$ cat config.mk
export PLATFORM = ihp-sg13g2
export DESIGN_NAME = alu_share_arbiter
export DESIGN_NICKNAME = d
export VERILOG_FILES = /design/src/rtl/alu_share_arbiter.sv
export SDC_FILE = /design/constraint.sdc
export NUM_CORES = 1
export LEC_CHECK = 0
export BUFFER_PORTS_ARGS = -buffer_cell sg13g2_buf_2
export CAP_MARGIN = 10
export CELL_PAD_IN_SITES_DETAIL_PLACEMENT = 0
export CELL_PAD_IN_SITES_GLOBAL_PLACEMENT = 1
export CORE_MARGIN = 22
export CORE_UTILIZATION = 46
export DETAILED_ROUTE_END_ITERATION = 10
export GPL_TIMING_DRIVEN = 0
export PLACE_DENSITY_LB_ADDON = 0.1
export SYNTH_ARGS = -nofsm -noshare
export SYNTH_HDL_FRONTEND = slang
export SYNTH_SLANG_ARGS = --single-unit
$ cat constraint.sdc
create_clock -name clk -period 2.5 [get_ports clk]
set_clock_uncertainty 0.2 [all_clocks]
set_input_delay 0.75 -clock clk [delete_from_list [all_inputs] [get_ports clk]]
set_output_delay 0.75 -clock clk [all_outputs]
set_load 0.01 [all_outputs]
$ cat src/rtl/alu_share_arbiter.sv
// alu_share_arbiter: lets two requesters take turns on one ALU_generalizado.
// A request is granted in IDLE, its operands are registered, the ALU is
// evaluated in EXEC, and the result is held in RESP until the consumer takes
// it.
// Optional feature: define ALU_ARB_ROUNDROBIN_EN to break ties in favour of
// the requester that did not win last time. When the macro is left undefined,
// requester 0 always wins a tie.

// Shared ALU. The 3-bit operation codes are:
//   000 add, 001 sub, 010 and, 011 or, 100 xor,
//   101 shift left by b[log2(n_bits)-1:0], 110 logical shift right, 111 no-op.
// The overflow flag reports two's-complement overflow of add and sub.
module ALU_generalizado #(
    parameter int n_bits = 16
) (
    input  logic [n_bits-1:0] a_i,
    input  logic [n_bits-1:0] b_i,
    input  logic [2:0]        op_i,
    output logic [n_bits-1:0] result_o,
    output logic              overflow_o
);
    localparam int SH_W = (n_bits > 1) ? $clog2(n_bits) : 1;

    logic [n_bits-1:0] sum;
    logic [n_bits-1:0] diff;
    logic [SH_W-1:0]   sh;

    assign sum  = a_i + b_i;
    assign diff = a_i - b_i;
    assign sh   = b_i[SH_W-1:0];

    // Operation decode; overflow is derived from the operand and result sign bits.
    always_comb begin
        // NOTE: every output gets a default first so no path leaves it unassigned (no latch).
        result_o   = '0;
        overflow_o = 1'b0;
        case (op_i)
            3'b000: begin
                result_o   = sum;
                overflow_o = (a_i[n_bits-1] == b_i[n_bits-1]) && (sum[n_bits-1] != a_i[n_bits-1]);
            end
            3'b001: begin
                result_o   = diff;
                overflow_o = (a_i[n_bits-1] != b_i[n_bits-1]) && (diff[n_bits-1] != a_i[n_bits-1]);
            end
            3'b010:  result_o = a_i & b_i;
            3'b011:  result_o = a_i | b_i;
            3'b100:  result_o = a_i ^ b_i;
            3'b101:  result_o = a_i << sh;
            3'b110:  result_o = a_i >> sh;
            default: result_o = '0;
        endcase
    end
endmodule

module alu_share_arbiter #(
    parameter int N_BITS = 16
) (
    input  logic              clk,
    input  logic              rst,
    input  logic [1:0]        req_valid,
    output logic [1:0]        req_ready,
    input  logic [N_BITS-1:0] req0_a,
    input  logic [N_BITS-1:0] req0_b,
    input  logic [N_BITS-1:0] req1_a,
    input  logic [N_BITS-1:0] req1_b,
    input  logic [2:0]        req0_op,
    input  logic [2:0]        req1_op,
    output logic              resp_valid,
    input  logic              resp_ready,
    output logic              resp_id,
    output logic [N_BITS-1:0] resp_result,
    output logic              resp_overflow,
    output logic              resp_error,
    output logic              busy
);
    typedef enum logic [1:0] {
        S_IDLE = 2'd0,
        S_EXEC = 2'd1,
        S_RESP = 2'd2
    } state_e;

    localparam logic [2:0] OP_NOP = 3'b111;

`ifdef ALU_ARB_ROUNDROBIN_EN
    localparam bit RR_EN = 1'b1;
`else
    localparam bit RR_EN = 1'b0;
`endif

    state_e            state_q;
    logic [N_BITS-1:0] a_q;
    logic [N_BITS-1:0] b_q;
    logic [2:0]        op_q;
    logic              id_q;
    logic              last_grant_q;
    logic              resp_valid_q;
    logic              resp_id_q;
    logic [N_BITS-1:0] resp_result_q;
    logic              resp_overflow_q;
    logic              resp_error_q;
    logic              busy_q;

    logic              accept;
    logic              grant_d;
    logic [N_BITS-1:0] a_d;
    logic [N_BITS-1:0] b_d;
    logic [2:0]        op_d;
    logic [N_BITS-1:0] alu_result;
    logic              alu_overflow;

    // The ALU only ever sees registered operands, so neither front end drives it directly.
    ALU_generalizado #(
        .n_bits(N_BITS)
    ) u_alu (
        .a_i       (a_q),
        .b_i       (b_q),
        .op_i      (op_q),
        .result_o  (alu_result),
        .overflow_o(alu_overflow)
    );

    assign accept = (state_q == S_IDLE) && (req_valid != 2'b00);

    // Winner selection: a lone requester wins outright; a tie goes to 0 or alternates.
    always_comb begin
        grant_d = 1'b0;
        if (req_valid == 2'b11) begin
            grant_d = RR_EN ? ~last_grant_q : 1'b0;
        end else if (req_valid[1]) begin
            grant_d = 1'b1;
        end
    end

    // Grant strobe and operand mux for the selected requester.
    always_comb begin
        req_ready = 2'b00;
        if (accept) begin
            req_ready = grant_d ? 2'b10 : 2'b01;
        end
        a_d  = grant_d ? req1_a  : req0_a;
        b_d  = grant_d ? req1_b  : req0_b;
        op_d = grant_d ? req1_op : req0_op;
    end

    // Control FSM together with the operand and response registers.
    always_ff @(posedge clk) begin
        // NOTE: state is updated with non-blocking assignments so every register samples pre-edge values.
        if (rst) begin
            state_q         <= S_IDLE;
            a_q             <= '0;
            b_q             <= '0;
            op_q            <= OP_NOP;
            id_q            <= 1'b0;
            last_grant_q    <= 1'b1;
            resp_valid_q    <= 1'b0;
            resp_id_q       <= 1'b0;
            resp_result_q   <= '0;
            resp_overflow_q <= 1'b0;
            resp_error_q    <= 1'b0;
            busy_q          <= 1'b0;
        end else begin
            case (state_q)
                S_IDLE: begin
                    if (accept) begin
                        a_q          <= a_d;
                        b_q          <= b_d;
                        op_q         <= op_d;
                        id_q         <= grant_d;
                        last_grant_q <= grant_d;
                        busy_q       <= 1'b1;
                        state_q      <= S_EXEC;
                    end
                end
                S_EXEC: begin
                    resp_id_q    <= id_q;
                    resp_valid_q <= 1'b1;
                    if (op_q == OP_NOP) begin
                        resp_result_q   <= '0;
                        resp_overflow_q <= 1'b0;
                        resp_error_q    <= 1'b1;
                    end else begin
                        resp_result_q   <= alu_result;
                        resp_overflow_q <= alu_overflow;
                        resp_error_q    <= 1'b0;
                    end
                    state_q <= S_RESP;
                end
                S_RESP: begin
                    if (resp_ready) begin
                        resp_valid_q <= 1'b0;
                        busy_q       <= 1'b0;
                        state_q      <= S_IDLE;
                    end
                end
                default: begin
                    resp_valid_q <= 1'b0;
                    busy_q       <= 1'b0;
                    state_q      <= S_IDLE;
                end
            endcase
        end
    end

    // Invariant: the last grant always names the owner of the request in flight.
    always_ff @(posedge clk) begin
        if (!rst && state_q == S_EXEC) begin
            assert (last_grant_q == id_q);
        end
    end

    assign resp_valid    = resp_valid_q;
    assign resp_id       = resp_id_q;
    assign resp_result   = resp_result_q;
    assign resp_overflow = resp_overflow_q;
    assign resp_error    = resp_error_q;
    assign busy          = busy_q;
endmodule

==> qor.yml, run 1 <==
timing:
  whs_ps: 96.88
  drv_fanout: 1
  hold_viol: 0
  finalMaxSlewViolations: 0
  setup_viol: 0
  worst_pin_slew_ps: 682.4
  setup_tns_ps: 0
  max_slew_margin: 0.7278
  worst_slack_ps: 4.543
  period_minus_slack_ps: 2495
  finalCritPeriodShare: 0.9982
  clock.fmax_ghz: 0.4007
detailed_routing:
  drt_iter0_drc: 637
  route.detailed.drc: 0
  wirelength_mm: 35.70
  routedWlPerCell_um: 31.18
  vias_per_cell: 6.418
  ant_nets: 0
  dr.pass1.iters: 5
  vias: 7349
die:
  start_util: 0.4733
  die-area_mm2: 0.03972
  well_tap_count: 0
  io_pins: 98
  fp.dieW_um: 199.3
  rows: 40
  die_h_um: 199.3
  core_mm2: 0.02344
synth:
  synth.area.top_cells: "dfrbpq_1 (26%), mux2_1 (11%), nor2_1 (9.4%), o21ai_1 (8.6%), a21oi_1 (6.5%)"
  syn_area_per_cell_um2: 12.51
  synth.top_cell.area_share: 0.2605
  yosys.cell_count.top_type: "nor2_1"
  synth_top_area_cell: "dfrbpq_1"
  ys_types: 35
  syn-cell-area_mm2: 0.01110
  yosysSeqAreaShare: 0.2605
  ys_ff_latch: 59
  ys.flop_type: "dfrbpq_1"
  synthesis.instances: 887
  yosysWarnings: 1
  synthTopCellsByCount: "nor2_1 (144), o21ai_1 (105), buf_1 (82), a21oi_1 (80), mux2_1 (66)"
power_and_ir_drop:
  ir_drop_mv: 6.961
  p_per_area_mw_per_mm2: 303.9
  power_leakage_uw: 0.6586
cells_and_area:
  drive_gt1_frac: 0.1354
  design_area_mm2: 0.01386
  diodes: 0
  nNetsFinal: 1217
  fill_cells: 1386
  postLayoutCoreUtil: 0.5913
  area_growth_pct: 24.92
clock_tree:
  clkTransAtPathRegs_ps: 30
  clock_latency_ps: 300
  cts_tree: "built"
  cts_max_level: 4
  root_buffer: "buf_8"
  cts_made_buffers: 17
  clockBufferDepth: 2
  cts_sinks: 59
setup_path:
  critical_path_peak_fanout: 8
  endpoint_kind: "flip-flop"
  crit_arrival_ps: 2480
  required_ps: 2480
  cp-start-kind: "flip-flop"
  path_class: "reg -> reg"
grt:
  antenna_found_initial: 0
  gr-usage-all-layers: 0.1201
  grt_pass1_wl_mm: 51.67
  grt_pass1_vias: 7042
  grt_max_degree: 17
  overflow: 0
place:
  dpl.hpwl_mm: 29.72
  gp_congestion: 0.6030
  dp_slack_ps: -298.4
  port_buffers: 95
  placed_cell_area_mm2: 0.01289
hold_path:
  hp-class: "reg -> reg"
outcome:
  violations: "fanout limit"
  status: "finished, violations left"
run:
  max_cap_violations: 0
placed cells by master, fill, tap and decap left out, types with 16 or more instances in the layout:
cell	count
dfrbpq_1	59
nor2b_1	22
buf_1	145
tiehi	59
buf_2	116
mux2_1	66
nor2_1	142
nand2_1	52
nand2b_1	20
a22oi_1	16
buf_16	16
a221oi_1	27
a21oi_1	79
nor3_1	53
inv_1	38
o21ai_1	105
nand3_1	20
kinds of logic after synthesis:
kind of cell | share of synthesized area
AO/OA/AOI/OAI | 0.2163
multiplexers | 0.1320
flip-flops | 0.2605
other | 0.0006542
XOR/XNOR | 0.03140
buffers and inverters | 0.08553
AND/OR/NAND/NOR | 0.2736
cell type report:
| class | count | area [um^2] | area share |
|---|---|---|---|
| tie cells | 59 | 428.2 | 0.03089 |
| clock inverters | 5 | 27.22 | 0.001964 |
| multi-input cells | 700 | 7276 | 0.5249 |
| inverters | 33 | 179.6 | 0.01296 |
| clock buffers | 17 | 749.3 | 0.05406 |
| flip-flops and latches | 59 | 2890 | 0.2085 |
| plain buffers | 94 | 774.7 | 0.05590 |
| repair buffers | 178 | 1535 | 0.1107 |
metal layers:
layer   vias to the layer above  wire length, um  GRT usage
Metal1                     3604                -          -
Metal2                     3364            15700     0.2720
Metal3                      359            16900     0.2052
Metal4                       22             2878    0.01037
Metal5                        -              217  0.0007077
report_power, final:
part,switching (uW),internal (uW)
logic,878,570
registers,29.7,1400
clock network,368,963
total,1280,2940
state kept, by name (all words and copies together), names as in the netlist:
signal,cells
b_q,16
id_q,1
state_q,2
resp_valid,1
resp_error,1
a_q,16
op_q,3
resp_result,16
resp_id,1
resp_overflow,1
busy,1
repair_timing:
action	4_1_cts	5_1_grt
pin swaps	4	13
gates resized for setup	14	15
endpoints found under the setup margin	7	11
setup buffers	2	10
hold buffers	0	0
worst max-delay path, cell delays in order (launching register included):
cell	delay, ps
dfrbpq_1	210
buf_4	120
buf_4	120
nand2_2	90
a221oi_1	250
nor2_2	110
o21ai_1	170
nand4_1	310
buf_2	160
nand4_1	50
and3_2	170
mux2_1	160
a221oi_1	150
a21oi_1	90
path summary, 6_finish.rpt:
kind / cells past startpoint / slack, ps / start / endpoint
setup / recovery: 13 / 5 / b_q[2]$_SDFFE_PP0P_ / resp_overflow$_SDFFE_PP0P_
hold / removal: 2 / 100 / resp_error$_SDFFE_PP0P_ / resp_error$_SDFFE_PP0P_
setup reg to reg: 13 / 5 / b_q[2]$_SDFFE_PP0P_ / resp_overflow$_SDFFE_PP0P_
hold reg to reg: 2 / 100 / resp_error$_SDFFE_PP0P_ / resp_error$_SDFFE_PP0P_
through the flow:
| step | std cells | power [uW] |
|---|---|---|
| after detailed placement | 1111 | 2816 |
| after floorplan | 945 | 2365 |
| final | 1145 | 4212 |
| after global placement | 1040 | 2741 |
| after CTS | 1135 | 4181 |
| after global routing | 1145 | 4392 |
Note: power is estimated with default switching activity, not from simulation.
==> inputs of run 2 (changes only) <==
--- a/config.mk
+++ b/config.mk
@@ -5,13 +5,13 @@
 export SDC_FILE = /design/constraint.sdc
 export NUM_CORES = 1
 export LEC_CHECK = 0
-export BUFFER_PORTS_ARGS = -buffer_cell sg13g2_buf_2
 export CAP_MARGIN = 10
 export CELL_PAD_IN_SITES_DETAIL_PLACEMENT = 0
 export CELL_PAD_IN_SITES_GLOBAL_PLACEMENT = 1
 export CORE_MARGIN = 22
 export CORE_UTILIZATION = 46
 export DETAILED_ROUTE_END_ITERATION = 10
+export DONT_BUFFER_PORTS = 1
 export GPL_TIMING_DRIVEN = 0
 export PLACE_DENSITY_LB_ADDON = 0.1
 export SYNTH_ARGS = -nofsm -noshare
==> run 2 against run 1 <==
- the flow still finishes with violations (fanout limit)
- clock-buffer cell count unchanged
- utilization down 3.6 points
- total power down 0.66%
- die area unchanged
- routed wire length up 2.5%
- cell count down 8.0%
- clock power about the same
- worst setup slack better by 17 ps
- critical path type unchanged
- largest power group is now sequential cells
- highest routed layer unchanged
==> qor.yml, run 2 (synthesis results as in run 1) <==
outcome:
  status: "finished, violations left"
  violations: "fanout limit"
clock_tree:
  cts_sinks: 59  # unchanged
  clockBufferDepth: 2  # unchanged
  root_buffer: "buf_8"
  clock_latency_ps: 310  # about the same
  holdBufCountCts: 0  # unchanged
  cts_made_buffers: 17  # unchanged
  cts_tree: "built"
  cts_max_level: 4  # unchanged
  clkTransAtPathRegs_ps: 30  # about the same
setup_path:
  critical_path_peak_fanout: 8  # unchanged
  crit_family: "buffers and inverters"
  reg2reg_depth: 15  # +2
  required_ps: 2480  # about the same
  path_class: "reg -> reg"
  crit_arrival_ps: 2460  # -20 ps
  cpMostUsedCell: "buf_1"
  cp-start-kind: "flip-flop"
  crit_slowest_cell: "nor4_1"
  r2r_end: "resp_result[5]$_SDFFE_PP0P_"
  path_cells: "buf_8 > buf_1 > buf_1 > buf_1 > buf_2 > buf_1 > buf_2 > a21oi_1 > mux2_1 > nand2_1 > a21oi_1 > nor4_1 > o21ai_1 > a221oi_1 > nor2_1"
  rr_startpoint: "b_q[1]$_SDFFE_PP0P_"
  regToRegSetupSlack_ps: 20  # +20 ps
  path_buf_inv: 7  # +4
  endpoint_kind: "flip-flop"
  critPathMaxStageDelay_ps: 220  # -90 ps
die:
  well_tap_count: 0  # unchanged
  die-area_mm2: 0.03972  # unchanged
  start_util: 0.4733  # unchanged
  core_mm2: 0.02344  # unchanged
  fp.dieW_um: 199.3  # unchanged
  die_h_um: 199.3  # unchanged
  rows: 40  # unchanged
  io_pins: 98  # unchanged
detailed_routing:
  vias: 7414  # +0.88%
  route.detailed.drc: 0  # unchanged
  routedWlPerCell_um: 34.76  # +11%
  dr.pass1.iters: 5  # unchanged
  ant_nets: 0  # unchanged
  vias_per_cell: 7.041  # +9.7%
  wirelength_mm: 36.60  # +2.5%
  drt_iter0_drc: 568  # -11%
timing:
  clock.fmax_ghz: 0.4035  # +0.70%
  finalMaxSlewViolations: 0  # unchanged
  finalCritPeriodShare: 0.9913  # -0.006906
  hold_viol: 0  # unchanged
  drv_fanout: 1  # unchanged
  worst_pin_slew_ps: 717.5  # +35.11 ps
  setup_viol: 0  # unchanged
  period_minus_slack_ps: 2478  # -17.27 ps
  max_slew_margin: 0.7138  # -0.01400
  worst_slack_ps: 21.81  # +17.27 ps
power_and_ir_drop:
  ir_drop_mv: 28.15  # +300%
  p_per_area_mw_per_mm2: 321.3  # +5.7%
  power_leakage_uw: 0.6973  # +5.9%
  total_power_uw: 4184  # -0.66%
place:
  port_buffers: 0  # -100%
  dp_slack_ps: -293.6  # +4.798 ps
  dpl.hpwl_mm: 30.36  # +2.2%
  gp_congestion: 0.6262  # +3.8%
cells_and_area:
  final_cell_mix: "buf_1 (147), nor2_1 (143), o21ai_1 (105)"
  nNetsFinal: 1125  # -7.6%
  area_growth_pct: 17.37
  layout_commonest_cell: "buf_1"
  fill_cells: 1435  # +3.5%
  drive_gt1_frac: 0.05888  # -0.07649
  diodes: 0  # unchanged
grt:
  overflow: 0  # unchanged
  gr-usage-all-layers: 0.1229  # +0.002840
  grt_max_degree: 17  # unchanged
  grt_pass1_vias: 7053  # +0.16%
  antenna_found_initial: 0  # unchanged
  grt_pass1_wl_mm: 53.37  # +3.3%
hold_path:
  hold_start: "id_q$_SDFFE_PP0P_"
  hp-class: "reg -> reg"
  worstHoldEndpoint: "resp_id$_SDFFE_PP0P_"
  hold_path_depth: 2  # unchanged
run:
  max_cap_violations: 0  # unchanged
run 2: cell types whose count changed in the layout (fill, tap and decap cells not counted):
| cell | before | now |
|---|---|---|
| dfrbpq_2 | 0 | 1 |
| and2_2 | 0 | 1 |
| nor2_1 | 142 | 143 |
| nor2_2 | 2 | 1 |
| buf_1 | 145 | 147 |
| and2_1 | 12 | 11 |
| buf_2 | 116 | 22 |
| dfrbpq_1 | 59 | 58 |
run 2: metal layers:
| metal | vias up | global-route usage | routed length, um |
|---|---|---|---|
| Metal5 | - | 0.002477 | 480 |
| Metal3 | 501 | 0.2037 | 16840 |
| Metal1 | 3422 | - | - |
| Metal2 | 3429 | 0.2846 | 16050 |
| Metal4 | 62 | 0.01037 | 3242 |
run 2: metrics by stage:
step / instance area (um^2) / TNS [ps] / cells / utilization / hold WS, ps
floorplan: 11520 / 0 / 945 / - / 74.00
global placement: 11520 / -99.61 / 945 / 0.4913 / 97.69
detailed placement: 12030 / -1147 / 1016 / 0.5132 / 100.5
CTS: 12860 / 0 / 1042 / 0.5487 / 108.8
global route: 13020 / -11.70 / 1053 / 0.5555 / 124.7
finish: 13020 / 0 / 1053 / 0.5555 / 108.8
run 2: worst max-delay path by stage:
stage / end / startpoint / cells past startpoint
2_1_floorplan: req_ready[1] / req_valid[0] / 5
3_3_place_gp: req_ready[1] / req_valid[0] / 5
3_5_place_dp: req_ready[1] / req_valid[0] / 7
4_1_cts: req_ready[1] / req_valid[0] / 7
5_1_grt: resp_result[15]$_SDFFE_PP0P_ / op_q[0]$_SDFFE_PP1P_ / 10
6_report: resp_result[5]$_SDFFE_PP0P_ / b_q[1]$_SDFFE_PP0P_ / 15
run 2: where the power goes:
group,switching (uW),internal (uW)
sequential,42.9,1400
combinational,874,526
clock,373,963
run 2: repair_timing:
item                       4_1_cts  5_1_grt
gates cloned                     0        0
pin swaps                        4       11
resized for setup                7       23
setup buffers                    4       11
setup endpoints to repair        6       14
run 2: worst min-delay path, delay by kind of cell (launching register included):
kind | cells | cell delay [ps]
AOI/OAI and AO/OA | 1 | 50
and+or+nand+nor | 1 | 40
DFF | 1 | 190
run 2: layout make-up:
type	count	area, um^2	area share
clock buffers	17	749.3	0.05755
multi-input cells	700	7274	0.5586
repair buffers	86	694.9	0.05337
clock inverters	5	27.22	0.002090
tie cells	59	428.2	0.03288
plain buffers	94	776.6	0.05964
flip-flops and latches	59	2892	0.2221
inverters	33	179.6	0.01379
